[src/rtl/muldiv_issue.sv]
// muldiv_issue: issue/interlock controller for the iterative MUL/DIV unit in EX.
// Fires a one-cycle alugo, stalls EX while the unit iterates, and releases the
// instruction once. DONE parks a completed op that is still held in EX so it
// cannot reissue. A watchdog flags a unit that never drops alubusy.
// Optional build macro: MULDIV_PERF_EN adds the mdops/mdstallcyc perf counters.
module muldiv_issue #(
  parameter int WDOG = 127
) (
  input  logic        clk,
  input  logic        rst,
  input  logic        phi2,
  input  logic        exvalid,
  input  logic        exmd,
  input  logic        exflush,
  input  logic        exhold,
  input  logic        alubusy,
  output logic        alugo,
  output logic        exmdstall,
  output logic        mderr,
  output logic [31:0] mdops,
  output logic [31:0] mdstallcyc
);
  localparam int WW = $clog2(WDOG + 1);

  typedef enum logic [1:0] {IDLE = 2'd0, RUN = 2'd1, DONE = 2'd2} state_t;

  state_t        state, state_nxt;
  logic [WW-1:0] wdcnt;
  logic          req;
  logic          wd_clr, wd_inc;

  assign req = exvalid & exmd & ~exflush;

  // State register; advances only on phi2, reset wins regardless of phi2.
  always_ff @(posedge clk) begin
    if (rst)       state <= IDLE;
    else if (phi2) state <= state_nxt;
  end

  // Next-state and handshake decode.
  always_comb begin
    state_nxt = state;
    alugo     = 1'b0;
    exmdstall = 1'b0;
    wd_clr    = 1'b0;
    wd_inc    = 1'b0;
    case (state)
      IDLE: begin
        if (req) begin
          // A unit still busy from before a reset must drain before reissue.
          exmdstall = 1'b1;
          if (!alubusy) begin
            alugo     = 1'b1;
            wd_clr    = 1'b1;
            state_nxt = RUN;
          end
        end
      end
      RUN: begin
        // The unit cannot be aborted, so a flush here just rides to completion.
        exmdstall = alubusy;
        if (alubusy) wd_inc = 1'b1;
        else         state_nxt = exhold ? DONE : IDLE;
      end
      DONE: begin
        if (!exhold) state_nxt = IDLE;
      end
      default: state_nxt = IDLE;
    endcase
  end

  // Saturating RUN watchdog with a sticky error flag.
  always_ff @(posedge clk) begin
    if (rst) begin
      wdcnt <= '0;
      mderr <= 1'b0;
    end else if (phi2) begin
      if (wd_clr) begin
        wdcnt <= '0;
      end else if (wd_inc && wdcnt != WW'(WDOG)) begin
        wdcnt <= wdcnt + 1'b1;
        if (wdcnt == WW'(WDOG - 1)) mderr <= 1'b1;
      end
    end
  end

`ifdef MULDIV_PERF_EN
  logic [31:0] ops_q, stall_q;

  // Issue and stall-cycle perf counters, wrapping.
  always_ff @(posedge clk) begin
    if (rst) begin
      ops_q   <= '0;
      stall_q <= '0;
    end else if (phi2) begin
      if (alugo)     ops_q   <= ops_q + 32'd1;
      if (exmdstall) stall_q <= stall_q + 32'd1;
    end
  end

  assign mdops      = ops_q;
  assign mdstallcyc = stall_q;
`else
  assign mdops      = '0;
  assign mdstallcyc = '0;
`endif

endmodule
[config.mk]
export PLATFORM = ihp-sg13g2
export DESIGN_NAME = muldiv_issue
export DESIGN_NICKNAME = d
export VERILOG_FILES = /design/src/rtl/muldiv_issue.sv
export SDC_FILE = /design/constraint.sdc
export NUM_CORES = 1
export LEC_CHECK = 0
export ABC_AREA = 1
export BUFFER_PORTS_ARGS = -buffer_cell sg13g2_buf_2
export CAP_MARGIN = 40
export CELL_PAD_IN_SITES_DETAIL_PLACEMENT = 0
export CELL_PAD_IN_SITES_GLOBAL_PLACEMENT = 2
export CORE_ASPECT_RATIO = 0.75
export CORE_MARGIN = 20
export CORE_UTILIZATION = 22
export DETAILED_ROUTE_END_ITERATION = 8
export PLACE_DENSITY = 0.85
export SLEW_MARGIN = 10
export SYNTH_ARGS = -nofsm -noshare
export SYNTH_HDL_FRONTEND = slang
export SYNTH_SLANG_ARGS = --single-unit
[constraint.sdc]
create_clock -name clk -period 2.6 [get_ports clk]
set_clock_uncertainty 0.15 [all_clocks]
set_input_delay 0.26 -clock clk [delete_from_list [all_inputs] [get_ports clk]]
set_output_delay 0.26 -clock clk [all_outputs]
set_load 0.02 [all_outputs]
After elaboration in Yosys (flattened, before gate mapping):

Index checks and enable logic that the tools add are counted.

* add/sub/neg operators: 1
* equality and inequality tests: 8
* muxes and demuxes: 15
* bitwise operators: 4
* reduce and logical (&&, ||, !) cells: 6

Operators with widths (count)
* 2-to-1 mux 7 bit: 2
* 2-to-1 mux 2 bit: 5
* != test 2 bit (second input constant): 4
* adder 7 x 1 -> 7 bit (second input constant): 1
* equality test 7 bit (second input constant): 1
* != test 7 bit (second input constant): 1
* 2-to-1 mux 1 bit: 6
* case mux 2 bit (3 select lines): 1
* AND reduction 5 bit: 1
* AND reduction 4 bit: 1
* AND 1 bit: 2
* equality test 2 x 1 -> 1 bit (second input constant): 1
* equality test 2 bit (second input constant): 1
* logical NOT 2 bit: 1
* inverter 1 bit: 2
* case mux 1 bit (2 select lines): 1
* AND reduction 2 bit: 1
* nonzero test 2 bit: 1
* logical AND 1 bit: 1

* register bits after elaboration: 10

Longest topological paths before layout:

Gate-level depths: netlist of the first run.

* word-level depth: 6
* gate-level depth with buffers: 8
* depth with buffers taken out: 8

Worst setup path before layout of the first run:

OpenSTA, ideal clock, no wires.

* path kind: input-to-reg
* start: input exflush
* end: register wdcnt[3]
* arrival time: 0.832 ns
* data required time: 2.330 ns
* slack: 1.498 ns
* cell stages on the path: 6
* buffers on the path: 0
* path through: inv_1 nand3_1 nor3_2 a21oi_1 o21ai_1 nor2_1

* cells in the longest elaborated chain, start to end: 6
* elaborated cells on any way between the ends: 7
* those cells by class: mux (3); bitwise (2); reduce/logical (2)

Ends and longest elaborated chain
* start, declared: RTL line 14 `input logic exflush,`
* inverter 1 bit *: RTL line 32 `assign req = exvalid & exmd & ~exflush;`
* AND 1 bit *: RTL line 32
* 2-to-1 mux 1 bit * (2 in a row)
* net alugo: RTL line 17 `output logic alugo,`
* nonzero test 2 bit (no line)
* AND reduction 2 bit (no line)
* end signal, assigned: RTL line 81 `wdcnt <= wdcnt + 1'b1;`
* end, declared: RTL line 28 `logic [WW-1:0] wdcnt;`

Mark *: on every way through the listed nets, which the timed path passes. The rest lies on a longest branch.
A chain may end at the register's enable or synchronous reset.

Worst setup path after layout of the first run:

* start: register state[1]
* end: output alugo

* cells in the longest elaborated chain, start to end: 2

Ends and longest elaborated chain
* start, declared: RTL line 27 `state_t state, state_nxt;`
* start signal, assigned: RTL line 37 `else if (phi2) state <= state_nxt;`
* logical NOT 2 bit: RTL line 47 `case (state)`
* 2-to-1 mux 1 bit: RTL line 47
* end, declared: RTL line 17

Every way passes these cells.

==> out/qor.csv, run 1 <==
metric,value,unit
cts.sinks,10,
first_global_vias,783,
reg2reg_depth,8,
routed_via_density,3.876,
layout-drive-gt1-share,0.1361,
holdPathStages,2,
synth_seq_cells,10,
drt_wl_total,3468,µm
rrSetupSlack,1.45,ns
cp.arrival,0.84,ns
design.core.area,6630,µm²
crit_start,state[1],
die-area,15590,µm²
start_util,0.2373,
cts_buffers,3,
ant_nets,0,
hpwl,3137,µm
required,2.19,ns
synth_warnings,1,
wl_metal3,1655,µm
hold_path_class,primary input to flop,
avgSynthCellArea,10.63,µm²
place_area,1722,µm²
fin_crit_sh,0.4826,
vdd_ir_drop_max,1.238,mV
grt_max_degree,8,
cts_buffer_depth,2,
setup_slack,1.345,ns
wl_metal4,0,µm
worst_r2r_endpoint,wdcnt[4],
fanout_violations,0,
drtPass1Iterations,2,
finalInstanceArea,1765,µm²
nWellTaps,0,
cts_setup_buffers,0,
num_rows,18,
grt_usage,0.03104,
vias,655,
synth_area,1573,µm²
area_growth,12.23,%
cp_num_cells,4,
setup_violations,0,
status,"finished, final reports clean",
die_w,137.6,µm
wl_metal2,1812,µm
leakage,0.2988,µW
holdWs,0.08848,ns
drt_iter0_markers,21,
cp_num_buf_inv,2,
clock_latency,0.17,ns
post-route-util,0.2663,
final_nets,179,
clkTransAtPathRegs,0.04,ns
ctsResizeCount,0,
postCtsHoldBufs,0,
h-tree-depth,1,
synth_cell_types,19,
synth_area_leaders,"dfrbpq_1, buf_1, a21oi_1",
crit_family,simple AND/OR/NAND/NOR gates,
yosys.area.top_type,dfrbpq_1,
hold_viol,0,
grt_antenna_before_repair,0,
p_per_area,195.6,nW/µm²
cp-end-kind,output pin,
hold_end,state[0],
clock-root-buffer,buf_4,
critical-path-slowest-cell,dfrbpq_1,
relSlewSlack,0.9142,
synth_top_area_share,0.3114,
rsz0062_at_grt,no,
path_cells,nor2_1 > inv_1 > nor3_2 > buf_2,
r2r_start,wdcnt[0],
io_pins,75,
critPathMaxStageDelay,0.22,ns
wl_per_cell,20.52,µm
drc,0,
die_y,113.2,µm
io_buffer_count,10,
fin_crit,1.255,ns
syn_inst,148,
cts_tree,built,
timing.fmax,796.9,MHz
gp_congestion,0.5500,
drv_cap,0,
yosysSeqAreaShare,0.3114,
overflow,0,
worst_pin_slew,0.2152,ns
slew_viol_final,0,
hp-start,rst,
grt_pass1_wl,5299,µm
top_layer_used,Metal3,
setup_tns,0,ns
place_ws,1.355,ns
antennaDiodeCount,0,
cp_max_fo,4,
cp-start-kind,flop,
worstSetupPathType,flop to output pin,
-- sequential cells by signal, indices dropped and copies added, names as in the netlist --
name   flops
wdcnt      7
mderr      1
state      2
-- kinds of logic (layout without fill, tap and decap cells) --
logic type | Yosys count | in the layout | share of synthesized area
buf+inv | 76 | 25 | 0.3403
other cells | 2 | 74 | 0.009227
simple gates | 46 | 46 | 0.2584
flops | 10 | 10 | 0.3114
compound gates | 14 | 14 | 0.08074
-- where the power goes --
group	total, µW	switching, µW	internal, µW
sequential	211	1.08	209
combinational	59.1	51.8	7.27
clock	75.6	33.0	42.3
-- cells in the mapped netlist --
cell      instances
inv_4             1
tiehi             1
nor3_1            3
dfrbpq_1         10
a21oi_1          10
nor2_1            9
nand3_1           8
inv_1            11
nand4_1           1
buf_1            64
nor3_2            1
nand2b_1          1
nand2_2           6
nand3b_1          1
o21ai_1           4
nand2_1          12
nor2_2            2
nor2b_1           2
tielo             1
-- metal layers --
layer	global-route usage	vias up
Metal1	-	374
Metal2	0.07303	281
Metal3	0.05371	0
Metal4	0	0
Metal5	0	-
-- through the flow --
stage | cells | total power, µW
6_report | 169 | 345.2
5_1_grt | 169 | 360.7
4_1_cts | 169 | 343.4
3_5_place_dp | 166 | 267.4
3_3_place_gp | 166 | 267.6
2_1_floorplan | 220 | 278.4
-- layout make-up --
cell class,instances,area (µm²)
tie,74,537.1
multi-input combinational,60,533.4
fill,493,4864
inverter,12,70.76
clock buffer,3,43.55
sequential,10,489.9
timing repair buffer,10,90.72
-- how the worst max path moves through the flow --
| stage | end | slack [ns] |
|---|---|---|
| global placement | wdcnt[4] | 1.37 |
| global route | alugo | 1.25 |
| finish | alugo | 1.35 |
| detailed placement | wdcnt[4] | 1.36 |
| floorplan | wdcnt[3] | 1.50 |
| CTS | alugo | 1.33 |
-- cell usage in the layout, fill, tap and decap left out, drive strengths merged, types with 2 or more instances in the layout --
master,synthesis,final
nor2b,2,2
nor2,11,11
tiehi,1,10
o21ai,4,4
nand3,8,8
a21oi,10,10
nor3,4,4
nand2,18,18
dfrbpq,10,10
tielo,1,64
inv,12,12
buf,64,13
No activity file was read; power rests on OpenSTA's default activity.
==> inputs of run 2 (changes only) <==
ABC_AREA = 0   (was 1)
CORE_UTILIZATION = 19   (was 22)
PLACE_DENSITY = 0.78   (was 0.85)
clock period = 1.1 ns   (was 2.6 ns; I/O delays follow)
==> out/qor.csv, run 2 <==
metric,value,unit,change
synth.top_cells.by_count,"buf_1, dfrbpq_1, a21oi_1, inv_1, nor3_1",,
p_sw,220.5,µW,+160%
vias,680,,+3.8%
grt_usage,0.03175,,+0.0007033
multiInputGateArea,506.2,µm²,-5.1%
cp.arrival,1.03,ns,+0.19 ns
p_per_area,445.6,nW/µm²,+130%
worst_pin_slew,0.1472,ns,-0.06792 ns
fanout_violations,0,,unchanged
synth_cell_types,27,,+8
violations,setup timing,,
cts_tree,built,,
critPathMaxStageDelay,0.19,ns,-0.03 ns
die_w,142.4,µm,+3.4%
drt_wl_total,3925,µm,+13%
worstSetupPathType,flop to flop,,
ant_nets,0,,unchanged
design.core.area,7308,µm²,+10%
io_buffer_count,10,,unchanged
vdd_ir_drop_max,2.636,mV,+110%
yosysSeqAreaShare,0.3281,,+0.01666
grt_antenna_before_repair,0,,unchanged
cp_max_fo,4,,unchanged
largest_reg_flops,7,,unchanged
cts_buffer_depth,2,,unchanged
synth_top_area_share,0.3281,,+0.01666
drv_cap,0,,unchanged
n_fill_cell,531,,+7.7%
seqCellArea,495.3,µm²,+1.1%
regMostFlops,wdcnt,,
die-area,16620,µm²,+6.7%
antennaDiodeCount,0,,unchanged
yosysMostFrequentCell,buf_1,,
num_rows,19,,+1
required,0.98,ns,-1.21 ns
synthFlopType,dfrbpq_1,,
drc,0,,unchanged
crit_family,simple AND/OR/NAND/NOR gates,,
final_nets,185,,+3.4%
path_cells,or2_1 > nor4_2 > or2_2 > buf_1 > nand3_1 > a221oi_1,,
setup_violations,5,,+5
final_common_cell,tielo,,
clkTransAtPathRegs,0.04,ns,about the same
synth_area,1493,µm²,-5.1%
relSlewSlack,0.9413,,+0.02709
cts_buffers,3,,unchanged
drt_iter0_markers,23,,+9.5%
yosys.area.top_type,dfrbpq_1,,
cp-start-kind,flop,,
post-route-util,0.2627,,-0.003623
hold_viol,0,,unchanged
holdWs,0.02161,ns,-0.06687 ns
gp_congestion,0.5079,,-7.7%
hold_path_class,primary input to flop,,
wl_per_cell,22.30,µm,+8.7%
rrSetupSlack,-0.04,ns,-1.49 ns
first_global_vias,741,,-5.4%
setup_slack,-0.04494,ns,-1.390 ns
rsz0062_at_grt,yes,,
dp.cells,165,,-0.60%
fin_cells,176,,+4.1%
nWellTaps,0,,unchanged
clkPwrFrac,0.233,,+0.014
synth_seq_cells,10,,unchanged
die_y,116.8,µm,+3.1%
leakage,0.3363,µW,+13%
io_pins,75,,unchanged
grt_max_degree,7,,-1
avgSynthCellArea,11.49,µm²,+8.1%
reg_top3,"wdcnt: 7 flops, state: 2 flops, mderr: 1 flops",,
fin_crit_sh,1.041,,
sw_frac_of_total,0.2578,,+0.008918
synth_warnings,1,,unchanged
area_growth,28.55,%,
routed_via_density,3.864,,-0.31%
slew_viol_final,0,,unchanged
status,"complete, but fails checks",,
grt_pass1_wl,5508,µm,+3.9%
pwr-share-comb,0.185,,+0.014
start_util,0.2043,,-0.03295
clock-root-buffer,buf_4,,
clock_latency,0.17,ns,about the same
layout-drive-gt1-share,0.1591,,+0.02300
h-tree-depth,1,,unchanged
overflow,0,,unchanged
syn_inst,130,,-12%
drtPass1Iterations,4,,+2
cp-end-kind,flop,,
p_int,634.5,µW,+140%
cp_num_buf_inv,1,,-1
final_cell_mix,"tielo, buf_1, buf_2, tiehi",,
critical-path-slowest-cell,dfrbpq_2,,
fin_crit,1.145,ns,
pwr-share-seq,0.582,,-0.028
timing.fmax,873.4,MHz,
cts.sinks,10,,unchanged
synth_area_leaders,"dfrbpq_1, buf_1, a21oi_1",,
hpwl,3350,µm,+6.8%
setup_tns,-0.1342,ns,-0.1342 ns
[run 2: cell count changes in the layout (fill, tap and decap cells not counted), sizes merged, moves of 2 or more]
| cell | delta |
|---|---|
| a21oi | -2 |
| a221oi | +2 |
| and3 | +4 |
| and4 | +2 |
| buf | +24 |
| inv | -5 |
| nand2 | -14 |
| nand3 | -4 |
| nor2 | -8 |
| nor3 | +2 |
| o21ai | -3 |
| or2 | +3 |
[run 2: worst paths after layout]
kind | depth (start not counted) | startpoint | to
hold / removal | 3 | exhold | state[1]
setup / recovery | 6 | state[0] | wdcnt[3]
setup reg to reg | 6 | state[0] | wdcnt[3]
hold reg to reg | 2 | mderr | mderr
[run 2: worst reg2reg max path, delay by kind of cell, from the launching register on]
family,cells,stage delay [ns]
AO/OA/AOI/OAI,1,0.12
flip-flops,1,0.19
AND/OR/NAND/NOR,4,0.47
buffers and inverters,1,0.08
[run 2: power groups by stage]
| stage | logic (µW) | registers (µW) | clock network [µW] |
|---|---|---|---|
| 2_1_floorplan | 153 | 504 | 0 |
| 3_3_place_gp | 135 | 503 | 0 |
| 3_5_place_dp | 135 | 504 | 0 |
| 4_1_cts | 142 | 497 | 206 |
| 5_1_grt | 177 | 497 | 225 |
| 6_report | 158 | 498 | 199 |
[run 2: stage by stage]
| step | total power, µW | cell area [µm²] | worst slack, ns |
|---|---|---|---|
| 2_1_floorplan | 656.8 | 2018 | -0.1302 |
| 3_3_place_gp | 639.0 | 1767 | 0.004071 |
| 3_5_place_dp | 638.4 | 1767 | -0.02904 |
| 4_1_cts | 845.1 | 1872 | 0.0004690 |
| 5_1_grt | 899.1 | 1920 | -0.1103 |
| 6_report | 855.4 | 1920 | -0.04494 |
[run 2: layer usage]
metal	routed length, µm	GRT usage	vias up	share of wire
Metal5	12	0	-	0.0031
Metal4	34	0	2	0.0087
Metal3	1786	0.05455	9	0.46
Metal2	2092	0.07438	278	0.53
Metal1	-	-	391	-
[run 2: timing repair]
item | in CTS | in global routing
endpoints found under the setup margin | 3 | 8
hold buffers | 1 | 0
pin swaps | 4 | 5
hold endpoints to repair | 3 | 0
setup buffers | 3 | 3
gates resized for setup | 2 | 6
[run 2: final cells by class]
| cell class | count | share of cell area |
|---|---|---|
| clock buffers | 4 | 0.02646 |
| inverters | 7 | 0.01985 |
| multi-input cells | 47 | 0.2637 |
| flip-flops and latches | 10 | 0.2580 |
| tie cells | 74 | 0.2798 |
| repair buffers | 34 | 0.1522 |
[run 2: cells by family (layout without fill, tap and decap cells)]
kind of cell | Yosys count | count (layout) | synth area share
AO/OA/AOI/OAI | 13 | 13 | 0.09354
buffers and inverters | 71 | 45 | 0.3366
flip-flops | 10 | 10 | 0.3281
other | 2 | 74 | 0.009721
AND/OR/NAND/NOR | 34 | 34 | 0.2321
==> inputs of run 3 (changes only) <==
BUFFER_PORTS_ARGS = unset   (was -buffer_cell sg13g2_buf_2)
CORE_UTILIZATION = 28   (was 19)
DONT_BUFFER_PORTS = 1   (was unset)
PLACE_DENSITY = 0.75   (was 0.78)
==> out/qor.csv, run 3 (synthesized netlist as in run 2, its figures left out) <==
metric,value,unit,change
status,"complete, but fails checks",,
violations,setup timing,,
clkTransAtPathRegs,0.04,ns,about the same
area_growth,26.73,%,
largest_reg_flops,7,,unchanged
io_buffer_count,0,,-10
h-tree-depth,1,,unchanged
nWellTaps,0,,unchanged
reg2reg_depth,6,,unchanged
relSlewSlack,0.9505,,+0.009201
drc,0,,unchanged
place_ws,-0.03197,ns,-0.002930 ns
slew_viol_final,0,,unchanged
final_common_cell,tielo,,
grt_max_degree,7,,unchanged
first_global_vias,760,,+2.6%
required,0.98,ns,about the same
fanout_violations,0,,unchanged
worst_pin_slew,0.1242,ns,-0.02307 ns
regMostFlops,wdcnt,,
hold_end,state[1],,
hold_viol,0,,unchanged
die-area,12840,µm²,-23%
final_nets,177,,-4.3%
layout-drive-gt1-share,0.1310,,-0.02814
worst_r2r_endpoint,wdcnt[1],,
place_area,1680,µm²,-4.9%
routed_via_density,4.006,,+3.7%
timing.fmax,879.4,MHz,+0.69%
rsz0062_at_grt,yes,,
total_power,844.0,µW,-1.3%
cp_num_buf_inv,1,,unchanged
antennaDiodeCount,0,,unchanged
ant_nets,0,,unchanged
pwr-share-comb,0.182,,-0.003
p_sw,208.5,µW,-5.5%
cp-start-kind,flop,,
die_y,103.2,µm,-12%
leakage,0.2065,µW,-39%
die_w,124.3,µm,-13%
critPathMaxStageDelay,0.20,ns,about the same
cp.arrival,1.02,ns,about the same
drv_cap,0,,unchanged
clock-root-buffer,buf_4,,
cts.sinks,10,,unchanged
reg_top3,"wdcnt: 7 flops, state: 2 flops, mderr: 1 flops",,
gp_congestion,0.5657,,+11%
cts_tree,built,,
pwr-share-seq,0.591,,+0.009
overflow,0,,unchanged
cp-end-kind,flop,,
clkPwrFrac,0.227,,-0.006
design.core.area,5080,µm²,-30%
drt_wl_total,3693,µm,-5.9%
clock_latency,0.17,ns,about the same
rrSetupSlack,-0.04,ns,about the same
final_cell_mix,"tielo, buf_1, tiehi, inv_1, dfrbpq_1",,
p_int,635.3,µW,+0.14%
wl_per_cell,21.98,µm,-1.4%
hold_path_class,primary input to flop,,
setup_violations,5,,unchanged
vias,673,,-1.0%
io_pins,75,,unchanged
hpwl,3020,µm,-9.8%
sw_frac_of_total,0.2470,,-0.01083
worstSetupPathType,flop to flop,,
hp-start,exhold,,
grt_usage,0.03867,,+0.006924
p_per_area,446.0,nW/µm²,about the same
grt_pass1_wl,5270,µm,-4.3%
holdPathStages,3,,unchanged
vdd_ir_drop_max,1.476,mV,-44%
grt_antenna_before_repair,0,,unchanged
fin_crit_sh,1.034,,-0.007133
path_cells,buf_2 > nand3b_1 > a21oi_2 > or2_2 > nand3_1 > a221oi_1,,
cts_buffers,3,,unchanged
setup_slack,-0.03710,ns,+0.007847 ns
drt_iter0_markers,42,,+83%
crit_family,simple AND/OR/NAND/NOR gates,,
num_rows,16,,-3
start_util,0.2939,,+0.08961
fin_crit,1.137,ns,-0.007847 ns
cp_max_fo,5,,+1
r2r_start,state[1],,
drtPass1Iterations,4,,unchanged
critical-path-slowest-cell,dfrbpq_2,,
finalInstanceArea,1892,µm²,-1.4%
cts_buffer_depth,2,,unchanged
## run 3: changes by cell type in the layout (fill, tap and decap cells not counted), sizes merged
| cell | before | now |
|---|---|---|
| buf | 37 | 25 |
| dlygate4sd3 | 1 | 5 |
## run 3: power by group through the flow
stage,combinational (µW),sequential (µW),clock (µW)
2_1_floorplan,153,504,0
3_3_place_gp,120,503,0
3_5_place_dp,120,503,0
4_1_cts,134,497,202
5_1_grt,170,498,211
6_report,154,499,191
## run 3: how the worst max path moves through the flow
stage | start | endpoint | slack [ns] | depth (start not counted)
2_1_floorplan | state[0] | wdcnt[1] | -0.13 | 5
3_3_place_gp | state[1] | wdcnt[1] | -0.001 | 6
3_5_place_dp | state[1] | wdcnt[1] | -0.03 | 6
4_1_cts | state[1] | wdcnt[3] | -0.03 | 6
5_1_grt | state[0] | wdcnt[0] | -0.11 | 6
6_report | state[1] | wdcnt[1] | -0.04 | 6
## run 3: routing by layer
metal	wire, µm	global-route usage	share of wire
Metal2	1747	0.08604	0.47
Metal3	1838	0.06901	0.50
Metal4	107	0.001846	0.029
Metal5	0	0	0
## run 3: layout make-up
class                   count  area, µm²
repair buffers             26      257.6
multi-input cells          47      513.5
flip-flops and latches     10      495.3
fillers                   325       3188
tie cells                  74      537.1
clock buffers               4      50.80
inverters                   7      38.10
## run 3: repair_timing
item,CTS,global route
pin swaps,3,4
endpoints found under the setup margin,4,11
hold buffers,4,1
setup buffers,2,2
resized for setup,1,10
hold endpoints to repair,6,6
## run 3: tightest hold or removal path, cell delays in order
cell     delay [ns]
nor2b_1        0.06
o21ai_1        0.08
a21oi_1        0.07
## run 3: through the flow
stage | utilization | hold slack (ns) | setup TNS [ns] | cells
finish | 0.3725 | 0.03072 | -0.1142 | 168
global route | 0.3725 | 0.04552 | -0.6126 | 168
CTS | 0.3593 | 0.005519 | -0.09192 | 165
detailed placement | 0.3307 | 0.01726 | -0.03866 | 155
global placement | 0.3307 | 0.01616 | -0.001000 | 155
floorplan | - | 0.01272 | -0.3919 | 202
